[config.mk]
export PLATFORM = ihp-sg13g2
export DESIGN_NAME = pipeline_stall_controller
export DESIGN_NICKNAME = d
export VERILOG_FILES = /design/src/rtl/pipeline_stall_controller_pkg.sv /design/src/rtl/pipeline_stall_controller_perf_counter.sv /design/src/rtl/pipeline_stall_controller.sv
export SDC_FILE = /design/constraint.sdc
export NUM_CORES = 1
export LEC_CHECK = 0
export ABC_AREA = 1
export BUFFER_PORTS_ARGS = -buffer_cell sg13g2_buf_2
export CAP_MARGIN = 20
export CORE_ASPECT_RATIO = 0.5
export CORE_MARGIN = 24
export CORE_UTILIZATION = 51
export CTS_BUF_LIST = sg13g2_buf_8
export CTS_CLUSTER_DIAMETER = 100
export CTS_CLUSTER_SIZE = 6
export DETAILED_ROUTE_END_ITERATION = 16
export PLACE_DENSITY = 0.77
export SETUP_SLACK_MARGIN = 0.2
export SYNTH_ARGS = -nofsm -noshare
export SYNTH_HDL_FRONTEND = slang
export SYNTH_SLANG_ARGS = --single-unit
[constraint.sdc]
create_clock -name clk -period 3.05 [get_ports clk]
set_input_delay 0.61 -clock clk [delete_from_list [all_inputs] [get_ports clk]]
set_output_delay 0.61 -clock clk [all_outputs]
set_load 0.01 [all_outputs]
[src/rtl/pipeline_stall_controller_pkg.sv]
// Shared definitions for the pipeline stall/flush controller and the core
// pipeline stages it drives.
package pipeline_stall_controller_pkg;

  typedef enum logic [1:0] {
    RUN    = 2'd0,
    DSTALL = 2'd1,
    DRAIN  = 2'd2,
    HALTED = 2'd3
  } stall_state_t;

  localparam int unsigned HALT_REG = 17;
  localparam int unsigned HALT_VAL = 10;
  localparam logic [31:0] NOP      = 32'h00000013;

endpackage

[src/rtl/pipeline_stall_controller_perf_counter.sv]
// Free-running performance counter with synchronous clear and count enable;
// wraps modulo 2^CNT_W.
module perf_counter #(
  parameter int unsigned CNT_W = 32
) (
  input  logic             clk,
  input  logic             clear,
  input  logic             en,
  output logic [CNT_W-1:0] count
);

  always_ff @(posedge clk) begin
    if (clear) begin
      count <= '0;
    end else if (en) begin
      count <= count + CNT_W'(1);
    end
  end

endmodule

[src/rtl/pipeline_stall_controller.sv]
// Central stall/flush arbiter for the 5-stage core: turns hazard requests into
// per-stage write enables and flushes, sequences D-cache stalls and halt drain.
module pipeline_stall_controller
  import pipeline_stall_controller_pkg::*;
#(
  parameter int unsigned DRAIN_CYCLES = 4,
  parameter int unsigned CNT_W        = 32
) (
  input  logic             clk,
  input  logic             reset,
  input  logic             load_use_stall,
  input  logic             ex_mispredict,
  input  logic             icache_ready,
  input  logic             dcache_req,
  input  logic             dcache_ready,
  input  logic             halt_id,
  output logic             pc_write,
  output logic             if_id_write,
  output logic             if_id_flush,
  output logic             id_ex_write,
  output logic             id_ex_flush,
  output logic             ex_mem_write,
  output logic             mem_wb_write,
  output logic             mem_wb_flush,
  output logic             is_halted,
  output logic [CNT_W-1:0] stall_cycles,
  output logic [CNT_W-1:0] flush_count
);

  localparam int unsigned DW = (DRAIN_CYCLES > 1) ? $clog2(DRAIN_CYCLES) : 1;

  stall_state_t  state_q, state_d;
  logic [DW-1:0] drain_q, drain_d;
  logic          halted_d;
  logic          dstall;
  logic          flush_take;
  logic          stall_en;

  assign dstall = dcache_req && !dcache_ready;

  always_comb begin
    state_d      = state_q;
    drain_d      = drain_q;
    halted_d     = is_halted;
    flush_take   = 1'b0;
    pc_write     = 1'b1;
    if_id_write  = 1'b1;
    if_id_flush  = 1'b0;
    id_ex_write  = 1'b1;
    id_ex_flush  = 1'b0;
    ex_mem_write = 1'b1;
    mem_wb_write = 1'b1;
    mem_wb_flush = 1'b0;

    unique case (state_q)
      RUN, DSTALL: begin
        if ((state_q == RUN && dstall) || (state_q == DSTALL && !dcache_ready)) begin
          pc_write     = 1'b0;
          if_id_write  = 1'b0;
          id_ex_write  = 1'b0;
          ex_mem_write = 1'b0;
          mem_wb_write = 1'b0;
          mem_wb_flush = 1'b1;
          state_d      = DSTALL;
        end else begin
          // The DSTALL release cycle reuses the full RUN chain: everything
          // advances this cycle, so a halt in ID must be accepted here too.
          state_d = RUN;
          if (ex_mispredict) begin
            if_id_flush = 1'b1;
            id_ex_flush = 1'b1;
            flush_take  = 1'b1;
          end else if (load_use_stall) begin
            pc_write    = 1'b0;
            if_id_write = 1'b0;
            id_ex_flush = 1'b1;
          end else if (halt_id) begin
            pc_write    = 1'b0;
            if_id_flush = 1'b1;
            state_d     = DRAIN;
            drain_d     = DW'(DRAIN_CYCLES - 1);
          end else if (!icache_ready) begin
            pc_write    = 1'b0;
            if_id_flush = 1'b1;
          end
        end
      end
      DRAIN: begin
        pc_write    = 1'b0;
        if_id_flush = 1'b1;
        if (dstall) begin
          id_ex_write  = 1'b0;
          ex_mem_write = 1'b0;
          mem_wb_write = 1'b0;
          mem_wb_flush = 1'b1;
        end else if (drain_q == '0) begin
          halted_d = 1'b1;
          state_d  = HALTED;
        end else begin
          drain_d = drain_q - DW'(1);
        end
      end
      HALTED: begin
        pc_write     = 1'b0;
        if_id_write  = 1'b0;
        id_ex_write  = 1'b0;
        ex_mem_write = 1'b0;
        mem_wb_write = 1'b0;
      end
      default: begin
        state_d = RUN;
      end
    endcase

    if (reset) begin
      flush_take   = 1'b0;
      pc_write     = 1'b1;
      if_id_write  = 1'b1;
      if_id_flush  = 1'b0;
      id_ex_write  = 1'b1;
      id_ex_flush  = 1'b0;
      ex_mem_write = 1'b1;
      mem_wb_write = 1'b1;
      mem_wb_flush = 1'b0;
    end
  end

  assign stall_en = !reset && (state_q == RUN || state_q == DSTALL) && !pc_write;

  always_ff @(posedge clk) begin
    if (reset) begin
      state_q   <= RUN;
      drain_q   <= '0;
      is_halted <= 1'b0;
    end else begin
      state_q   <= state_d;
      drain_q   <= drain_d;
      is_halted <= halted_d;
    end
  end

  perf_counter #(.CNT_W(CNT_W)) u_stall_cnt (
    .clk   (clk),
    .clear (reset),
    .en    (stall_en),
    .count (stall_cycles)
  );

  perf_counter #(.CNT_W(CNT_W)) u_flush_cnt (
    .clk   (clk),
    .clear (reset),
    .en    (flush_take),
    .count (flush_count)
  );

endmodule

==> impl_metrics.toml, run 1 <==
[global_routing]
highest_utilization_routing_layer_at_the_global_route_stage = "Metal2"
initial_antenna_violation_count = 0
grt_usage = 0.0649
gr-usage-metal4 = 0.00262
globalRoutemetal2Util = 0.170
first_global_vias = 3103
globalRoute.totalOverflow = 0
grt_start_max_net_pins = 17
metal3_usage = 0.0965
global_route_wire_length_before_repair_um = 19100

[outcome]
run_status = "finished with violations"
violations = "fanout limit"

[floorplan]
die_w_um = 204
die_y_um = 126
std_cell_rows = 20
core_sq_mm = 0.0118
floorplan.initialDensity = 0.528
io-pin-count = 81
floorplan.tapcells = 0
design.die.area_sq_mm = 0.0258

[timing]
setup-violations-final = 0
final_max_slew_viol_count = 0
drv_fanout = 1
fin_skew_ns = 0.00462
achievable-frequency_mhz = 409
final_critical_path_setup_slack_ns = 0.606
layout_min_cycle_time_ns = 2.44
tightest_slew_ns = 0.275
final-hold-violation-count = 0
maxSlewHeadroom = 0.890
unrepaired_setup_endpoints_after_global_routing = "no"
fin_crit_sh = 0.801
tns_ns = 0

[setup_path]
timing.critical_path.to_type = "flip-flop"
crit_chain = "buf_2 > inv_2 > nand2_2 > nor2_2 > nor3_2 > nand2_2 > nor3_2 > nand4_1 > nor3_2 > nand2_2 > nor2b_2 > nand2_2 > nor2_2 > nand3_1 > nor3_2 > nand3_1 > nand2_1 > nor2_1"
path_max_fanout = 5
timing.setup.critical_path_class = "input port to flip-flop"
cpPeakStageDelay_ns = 0.25
worstSetupStartpointType = "input port"
r2r_cells = 17
cp.required_ns = 3.16
worst_ep_arrival_time_ns = 2.56
critPathSlowestCell = "nand4_1"

[drt]
routed_wire_length_per_instance_um = 20.5
drt-vias-per-instance = 5.15
post-route-drc-count = 0
ant_nets = 0
metal4RoutedLength_um = 278
metal3RoutedLength_um = 4940
first_pass_iters = 4
drt_wl_total_um = 12000
num_vias = 3024
metal2Wirelength_um = 6820
drc_violation_total_after_the_first_tritonroute_iteration = 144

[synthesis]
netlist_top_cells_area = "dfrbpq_1, nor2_1, nor3_1"
post_synth_inst_count = 410
ys_dominant_reg_cell = "dfrbpq_1"
netlist_area_sq_mm = 0.00623
syn_avg_cell_area_sq_um = 15.2
synth_commonest_cells = "nor2_1, dfrbpq_1, nor3_1"
synth_seq_area_share = 0.543
post-synth-top-count-cell = "nor2_1"
synth_top_area_cell = "dfrbpq_1"
synth_top_cell_area_share = 0.543
synthesis.yosys.warnings = 1
synth_cell_type_count = 28
postSynthRegisterBits = 69

[flow_run]
drv.max_cap_violation_count = 0

[clocking]
clock_path_buffers = 2
root_buffer = "buf_8"
clkTransAtPathRegs_ns = 0.03
h-tree-depth = 4
cts.sinks = 69
worst_skew_pair.late_latency_ns = 0.23
numCtsBuffers = 17
ctsResizeCount = 0
tritoncts = "done"
cts_setup_buffers = 0
holdBufCountCts = 0

[place]
place_ws_ns = 0.415
place.gp.congestion = 0.515
dpl.hpwl_um = 9680
place.port_buffers = 80

[min_path]
min-delay-path-class = "flip-flop to flip-flop"
holdPathStages = 1

[layout]
post_route_cells_drive_above_1_share = 0.203
nNetsFinal = 586
antenna_cells = 0
filler_cell_count = 626
synthToLayoutAreaGrowth_pct = 26.7

[pwr]
power.leakage_nw = 276
vdd_ir_drop_max_mv = 2.18
power-per-cell-area_mw_per_mm2 = 250
## registers in the layout, summed over array words and instances, names as in the netlist
register and cells:
is_halted 1, state_q 2, u_flush_cnt.count 32, drain_q 2, u_stall_cnt.count 32
## power by group
part	switching, mW	internal [mW]
Combinational	0.0449	0.0203
Sequential	0.00530	1.23
Clock	0.255	0.416
## logic make-up (layout without fill, tap and decap cells)
logic type                Yosys count  count (layout)  synth area share
xor gates and xnor gates            1               1           0.00233
other                               1              69           0.00117
buffers and inverters              67             176            0.0667
and+or+nand+nor                   247             247             0.348
DFF                                69              69             0.543
AOI/OAI and AO/OA                  25              25            0.0391
## layout make-up
type / instances / area [sq um] / area share
clock buffers: 17 / 401 / 0.0508
tie cells: 69 / 501 / 0.0635
clock inverters: 11 / 59.9 / 0.00759
inverters: 57 / 319 / 0.0405
multi-input cells: 273 / 2420 / 0.307
repair buffers: 91 / 806 / 0.102
flip-flops and latches: 69 / 3380 / 0.428
## path summary, 6_finish.rpt
path / slack (ns) / from / to
max: 0.61 / dcache_ready / u_flush_cnt.count[25]
min: 0.29 / u_stall_cnt.count[31] / u_stall_cnt.count[31]
max reg2reg: 0.75 / state_q[1] / u_flush_cnt.count[25]
min reg2reg: 0.29 / u_stall_cnt.count[31] / u_stall_cnt.count[31]
## cell usage in the layout, fill, tap and decap left out
cell       n
o21ai_1    9
tiehi     69
xnor2_1    1
nand2_1   36
nor4_1     4
and4_1     1
nand2_2    4
dfrbpq_1  69
and2_1     8
nand4_1   13
nand2b_1   1
nor3_2     9
buf_1     11
nand3b_1   1
nor3_1    61
buf_8     17
a21oi_1   13
nor2b_1    9
inv_1     65
nor2_1    79
and3_1     1
inv_2      2
a221oi_1   3
nand3_1   14
nor2_2     3
nor2b_2    3
buf_2     80
inv_4      1
## stage by stage
step | total power [mW] | std cells | hold WS (ns) | util | instance area, sq um
6_report | 1.98 | 587 | 0.286 | 0.669 | 7890
5_1_grt | 2.04 | 587 | 0.307 | 0.669 | 7890
4_1_cts | 1.99 | 587 | 0.290 | 0.669 | 7890
3_5_place_dp | 1.32 | 559 | 0.282 | 0.630 | 7430
3_3_place_gp | 1.31 | 559 | 0.282 | 0.630 | 7430
2_1_floorplan | 1.29 | 478 | 0.262 | - | 6720
## critical path: cells and delay by family
kind	cells	cell delay, ns
buf+inv	2	0.11
simple gates	16	1.84
## per-layer routing
layer / vias up / part of all wire
Metal2: 1302 / 0.57
Metal4: 0 / 0.023
Metal3: 48 / 0.41
Metal1: 1674 / -
Metal5: - / 0
No activity file was read; power rests on OpenSTA's default activity.
==> inputs of run 2 (changes only) <==
Settings changed: PLACE_DENSITY 0.77 to 0.8.
Clock period 3.05 ns to 2.2 ns, I/O delays scaled along.
==> run 2 against run 1 <==
  * The flow still finishes with violations (fanout limit)
  * Die area unchanged
  * Utilization grew 3.0 points
  * Clock power rose by 38%
  * Power grew 39%
==> impl_metrics.toml, run 2 (synthesis gave the netlist of run 1 again) <==
[clocking]
clock_path_buffers = 2
h-tree-depth = 4
holdBufCountCts = 0
clkTransAtPathRegs_ns = 0.03
root_buffer = "buf_8"
tritoncts = "done"
cts.sinks = 69
worst_skew_pair.late_latency_ns = 0.23
numCtsBuffers = 17

[drt]
num_vias = 3156
drc_violation_total_after_the_first_tritonroute_iteration = 180
drt_wl_total_um = 12800
drt-vias-per-instance = 5.12
routed_wire_length_per_instance_um = 20.8
ant_nets = 0
post-route-drc-count = 0
first_pass_iters = 4

[place]
dpl.hpwl_um = 10100
place.port_buffers = 80
place.gp.congestion = 0.517

[setup_path]
path_max_fanout = 4
worst_ep_arrival_time_ns = 2.13
timing.setup.critical_path_class = "input port to flip-flop"
timing.critical_path.to_type = "flip-flop"
worstSetupStartpoint = "dcache_ready"
cp.required_ns = 2.30
worstSetupStartpointType = "input port"
r2r-start = "state_q[1]"

[pwr]
sw_frac_of_total = 0.154
power-per-cell-area_mw_per_mm2 = 333
internal-power_mw = 2.33
power.leakage_nw = 260
vdd_ir_drop_max_mv = 3.62
share_of_power_burned_in_combinational_logic = 0.038
power_switching_mw = 0.422
power_frac_clock = 0.336
power.share.sequential = 0.625

[layout]
filler_cell_count = 600
area_taken_by_flip_flops_and_latches_sq_mm = 0.00338
mostFrequentLayoutCell = "buf_2"
post_route_cells_drive_above_1_share = 0.214
most-common-layout-cells = "buf_2, nor2_1, tiehi, dfrbpq_1, inv_1"
largestRegisters = "u_flush_cnt.count: 32 flops, u_stall_cnt.count: 32 flops"
multi_input_area_sq_mm = 0.00245
final_core_util = 0.699
synthToLayoutAreaGrowth_pct = 32.4
nNetsFinal = 615
antenna_cells = 0

[timing]
tightest_slew_ns = 0.263
final-hold-violation-count = 0
tns_ns = 0
fin_crit_sh = 0.926
setup-violations-final = 0
fin_skew_ns = 0.00300
achievable-frequency_mhz = 491
unrepaired_setup_endpoints_after_global_routing = "yes"
drv_fanout = 1
final_max_slew_viol_count = 0
maxSlewHeadroom = 0.895
tightest_hold_margin_ns = 0.292
layout_min_cycle_time_ns = 2.04

[global_routing]
initial_antenna_violation_count = 0
globalRoute.totalOverflow = 0
global_route_wire_length_before_repair_um = 19800
grt_usage = 0.0674
grt_start_max_net_pins = 17
first_global_vias = 3108

[floorplan]
std_cell_rows = 20
floorplan.tapcells = 0
die_y_um = 126
floorplan.initialDensity = 0.528
die_w_um = 204
design.die.area_sq_mm = 0.0258
io-pin-count = 81
core_sq_mm = 0.0118

[outcome]
run_status = "finished with violations"
violations = "fanout limit"

[min_path]
min-delay-path-class = "flip-flop to flip-flop"
hold_path_startpoint = "u_stall_cnt.count[31]"

[flow_run]
drv.max_cap_violation_count = 0
[run 2: per-stage QoR]
| stage | area (sq um) | power, mW | setup slack, ns | std cells |
|---|---|---|---|---|
| after floorplan | 6730 | 1.79 | 0.105 | 478 |
| after global placement | 7510 | 1.82 | 0.0206 | 569 |
| after detailed placement | 7510 | 1.83 | -0.0557 | 569 |
| after CTS | 7980 | 2.75 | 0.201 | 598 |
| after global routing | 8240 | 2.83 | 0.0348 | 616 |
| final | 8240 | 2.75 | 0.163 | 616 |
[run 2: worst paths after layout]
kind                           endpoint  slack [ns]  depth (start not counted)
setup / recovery  u_stall_cnt.count[26]        0.16                         17
hold / removal    u_stall_cnt.count[31]        0.29                          1
setup reg to reg  u_stall_cnt.count[26]        0.20                         16
hold reg to reg   u_stall_cnt.count[31]        0.29                          1
[run 2: layer usage]
layer / track usage / wire length, um / vias up
Metal1: - / - / 1729
Metal2: 0.187 / 7610 / 1370
Metal3: 0.0944 / 4970 / 57
Metal4: 0 / 231 / 0
Metal5: 0 / 0 / -
[run 2: layout make-up]
type / count / share of cell area
sequential: 69 / 0.410
multi-input combinational: 273 / 0.298
timing repair buffer: 120 / 0.135
tie: 69 / 0.0607
clock buffer: 17 / 0.0486
inverter: 57 / 0.0401
clock inverter: 11 / 0.00726
[run 2: critical path, stage by stage]
cell and delay (ns):
buf_16 0.06, inv_8 0.02, nand2_2 0.06, nor2_2 0.09, nor3_2 0.07, buf_2 0.09
nor2b_2 0.05, nand4_1 0.16, nor3_2 0.14, nand4_1 0.16, nor3_2 0.13, nand4_1 0.18
nor3_2 0.16, buf_2 0.12, buf_1 0.08, nor2_1 0.04, nor3_1 0.08
[run 2: repair_timing]
item                       in CTS  in global routing
setup buffers                   1                 18
pin swaps                       0                 12
setup endpoints to repair       3                 11
resized for setup               0                 18
cloned                          0                  0
[run 2: power groups by stage]
stage	Clock (mW)	Sequential [mW]	Combinational, mW
2_1_floorplan	0	1.73	0.0584
3_3_place_gp	0	1.73	0.0901
3_5_place_dp	0	1.73	0.0916
4_1_cts	0.944	1.72	0.0918
5_1_grt	0.997	1.72	0.118
6_report	0.924	1.72	0.106
==> inputs of run 3 (changes only) <==
Settings changed: PLACE_DENSITY 0.8 to 0.77.
Clock period 2.2 ns to 1.95 ns, I/O delays scaled along.
==> run 3 against run 2 <==
  * The run still ends with fanout limit unresolved
  * Utilization grew 2.2 points
  * Sequential share of layout area decreased by 1.2 points
  * Combinational power grew 15%
  * Flip-flop and latch count unchanged
  * Sequential power rose by 13%
  * Setup slack worse by 0.047 ns
  * Worst hold slack got worse by 0.0045 ns
  * Final cell count is 5.7% higher
  * Power grew 13%
  * Largest power group unchanged
==> impl_metrics.toml, run 3 (synthesis gave the netlist of run 1 again) <==
[floorplan]
design.die.area_sq_mm = 0.0258
die_y_um = 126
io-pin-count = 81
floorplan.tapcells = 0
std_cell_rows = 20
core_sq_mm = 0.0118
floorplan.initialDensity = 0.528
die_w_um = 204

[setup_path]
timing.critical_path.to_type = "flip-flop"
worstSetupStartpointType = "input port"
path_max_fanout = 3
r2r-start = "state_q[1]"
r2r_cells = 16
crit_chain = "buf_16 > inv_8 > nand2_2 > nor2_2 > nor3_2 > nor2b_2 > nand4_1 > buf_4 > nor3_2 > nand4_1 > nor3_2 > buf_1 > buf_2 > nand3_1 > nor2b_1 > nand2_1 > a221oi_1"
cpPeakStageDelay_ns = 0.17
critPathSlowestCell = "a221oi_1"
worstSetupPathDepth = 17
timing.reg2reg.setup_slack_ns = 0.13
reg2reg_to = "u_stall_cnt.count[23]"
cp.required_ns = 2.02
crit_family = "simple AND/OR/NAND/NOR gates"
cpMostUsedCell = "nor3_2"
worst_ep_arrival_time_ns = 1.91
timing.setup.critical_path_class = "input port to flip-flop"
worstPathBufferInverterCount = 5

[timing]
unrepaired_setup_endpoints_after_global_routing = "yes"
layout_min_cycle_time_ns = 1.83
tns_ns = 0
setup-violations-final = 0
final_max_slew_viol_count = 0
achievable-frequency_mhz = 545
maxSlewHeadroom = 0.904
fin_crit_sh = 0.940
tightest_slew_ns = 0.240
drv_fanout = 1
final-hold-violation-count = 0
fin_skew_ns = 0.00340

[layout]
final_core_util = 0.721
synthToLayoutAreaGrowth_pct = 36.5
mostFrequentLayoutCell = "buf_2"
finish.cell_count_without_fillers = 651
antenna_cells = 0
most-common-layout-cells = "buf_2, nor2_1, tiehi, dfrbpq_1"
nNetsFinal = 650
post_route_cells_drive_above_1_share = 0.223
postLayoutCellArea_sq_mm = 0.00850
largestRegisters = "u_flush_cnt.count: 32 flops, u_stall_cnt.count: 32 flops"

[clocking]
clkTransAtPathRegs_ns = 0.03
tritoncts = "done"
worst_skew_pair.late_latency_ns = 0.23
numCtsBuffers = 17
cts.sinks = 69
holdBufCountCts = 0
clock_path_buffers = 2
root_buffer = "buf_8"
h-tree-depth = 4

[drt]
metal2Wirelength_um = 7080
drt_wl_total_um = 12400
ant_nets = 0
post-route-drc-count = 0
first_pass_iters = 4
drc_violation_total_after_the_first_tritonroute_iteration = 187
num_vias = 3213
metal3RoutedLength_um = 5150
routed_wire_length_per_instance_um = 19.1
metal4RoutedLength_um = 205
drt-vias-per-instance = 4.94

[place]
placed_cell_area_sq_mm = 0.00771
place.port_buffers = 80
place.gp.congestion = 0.519
dpl.hpwl_um = 9640
place_inst = 594

[global_routing]
globalRoute.totalOverflow = 0
first_global_vias = 3160
global_route_wire_length_before_repair_um = 19300
grt_usage = 0.0645
initial_antenna_violation_count = 0
grt_start_max_net_pins = 17

[min_path]
worst_hold_endpoint = "u_stall_cnt.count[31]"
min-delay-path-class = "flip-flop to flip-flop"
holdPathStages = 1
hold_path_startpoint = "u_stall_cnt.count[31]"

[pwr]
vdd_ir_drop_max_mv = 4.59
power-per-cell-area_mw_per_mm2 = 366
power.leakage_nw = 245
power.total_mw = 3.11

[outcome]
violations = "fanout limit"
run_status = "finished with violations"

[flow_run]
drv.max_cap_violation_count = 0
run 3: routing by layer:
layer	GRT usage	up-vias	part of all wire
Metal5	0	-	0.00064
Metal4	0	3	0.016
Metal3	0.101	57	0.41
Metal2	0.165	1348	0.57
Metal1	-	1805	-
run 3: layout make-up:
cell class	instances	area, sq um
Clock buffer	17	401
Clock inverter	11	59.9
Fill cell	593	3290
Inverter	57	332
Multi-Input combinational cell	273	2480
Sequential cell	69	3390
Tie cell	69	501
Timing Repair Buffer	155	1340
run 3: through the flow:
stage               hold slack (ns)  setup slack [ns]
global route                  0.298           -0.0180
finish                        0.287             0.116
global placement              0.278           -0.0522
detailed placement            0.280           -0.0932
floorplan                     0.262           -0.0946
CTS                           0.290             0.189
run 3: worst max-delay path by stage:
stage / startpoint / endpoint / slack (ns)
final: dcache_ready / u_stall_cnt.count[23] / 0.12
after global routing: state_q[1] / u_stall_cnt.count[23] / -0.02
after CTS: dcache_ready / u_stall_cnt.count[28] / 0.19
after detailed placement: dcache_ready / u_stall_cnt.count[28] / -0.09
after global placement: dcache_ready / u_stall_cnt.count[28] / -0.05
after floorplan: dcache_req / u_flush_cnt.count[25] / -0.09
run 3: what timing repair did:
item,4_1_cts,5_1_grt
gates cloned,0,0
setup endpoints to repair,9,19
pin swaps,3,14
resized for setup,5,20
setup buffers,8,21
run 3: where the power goes:
part           total [mW]  switching [mW]  internal (mW)
logic               0.122          0.0773         0.0448
clock network        1.05           0.398          0.650
registers            1.94         0.00710           1.93
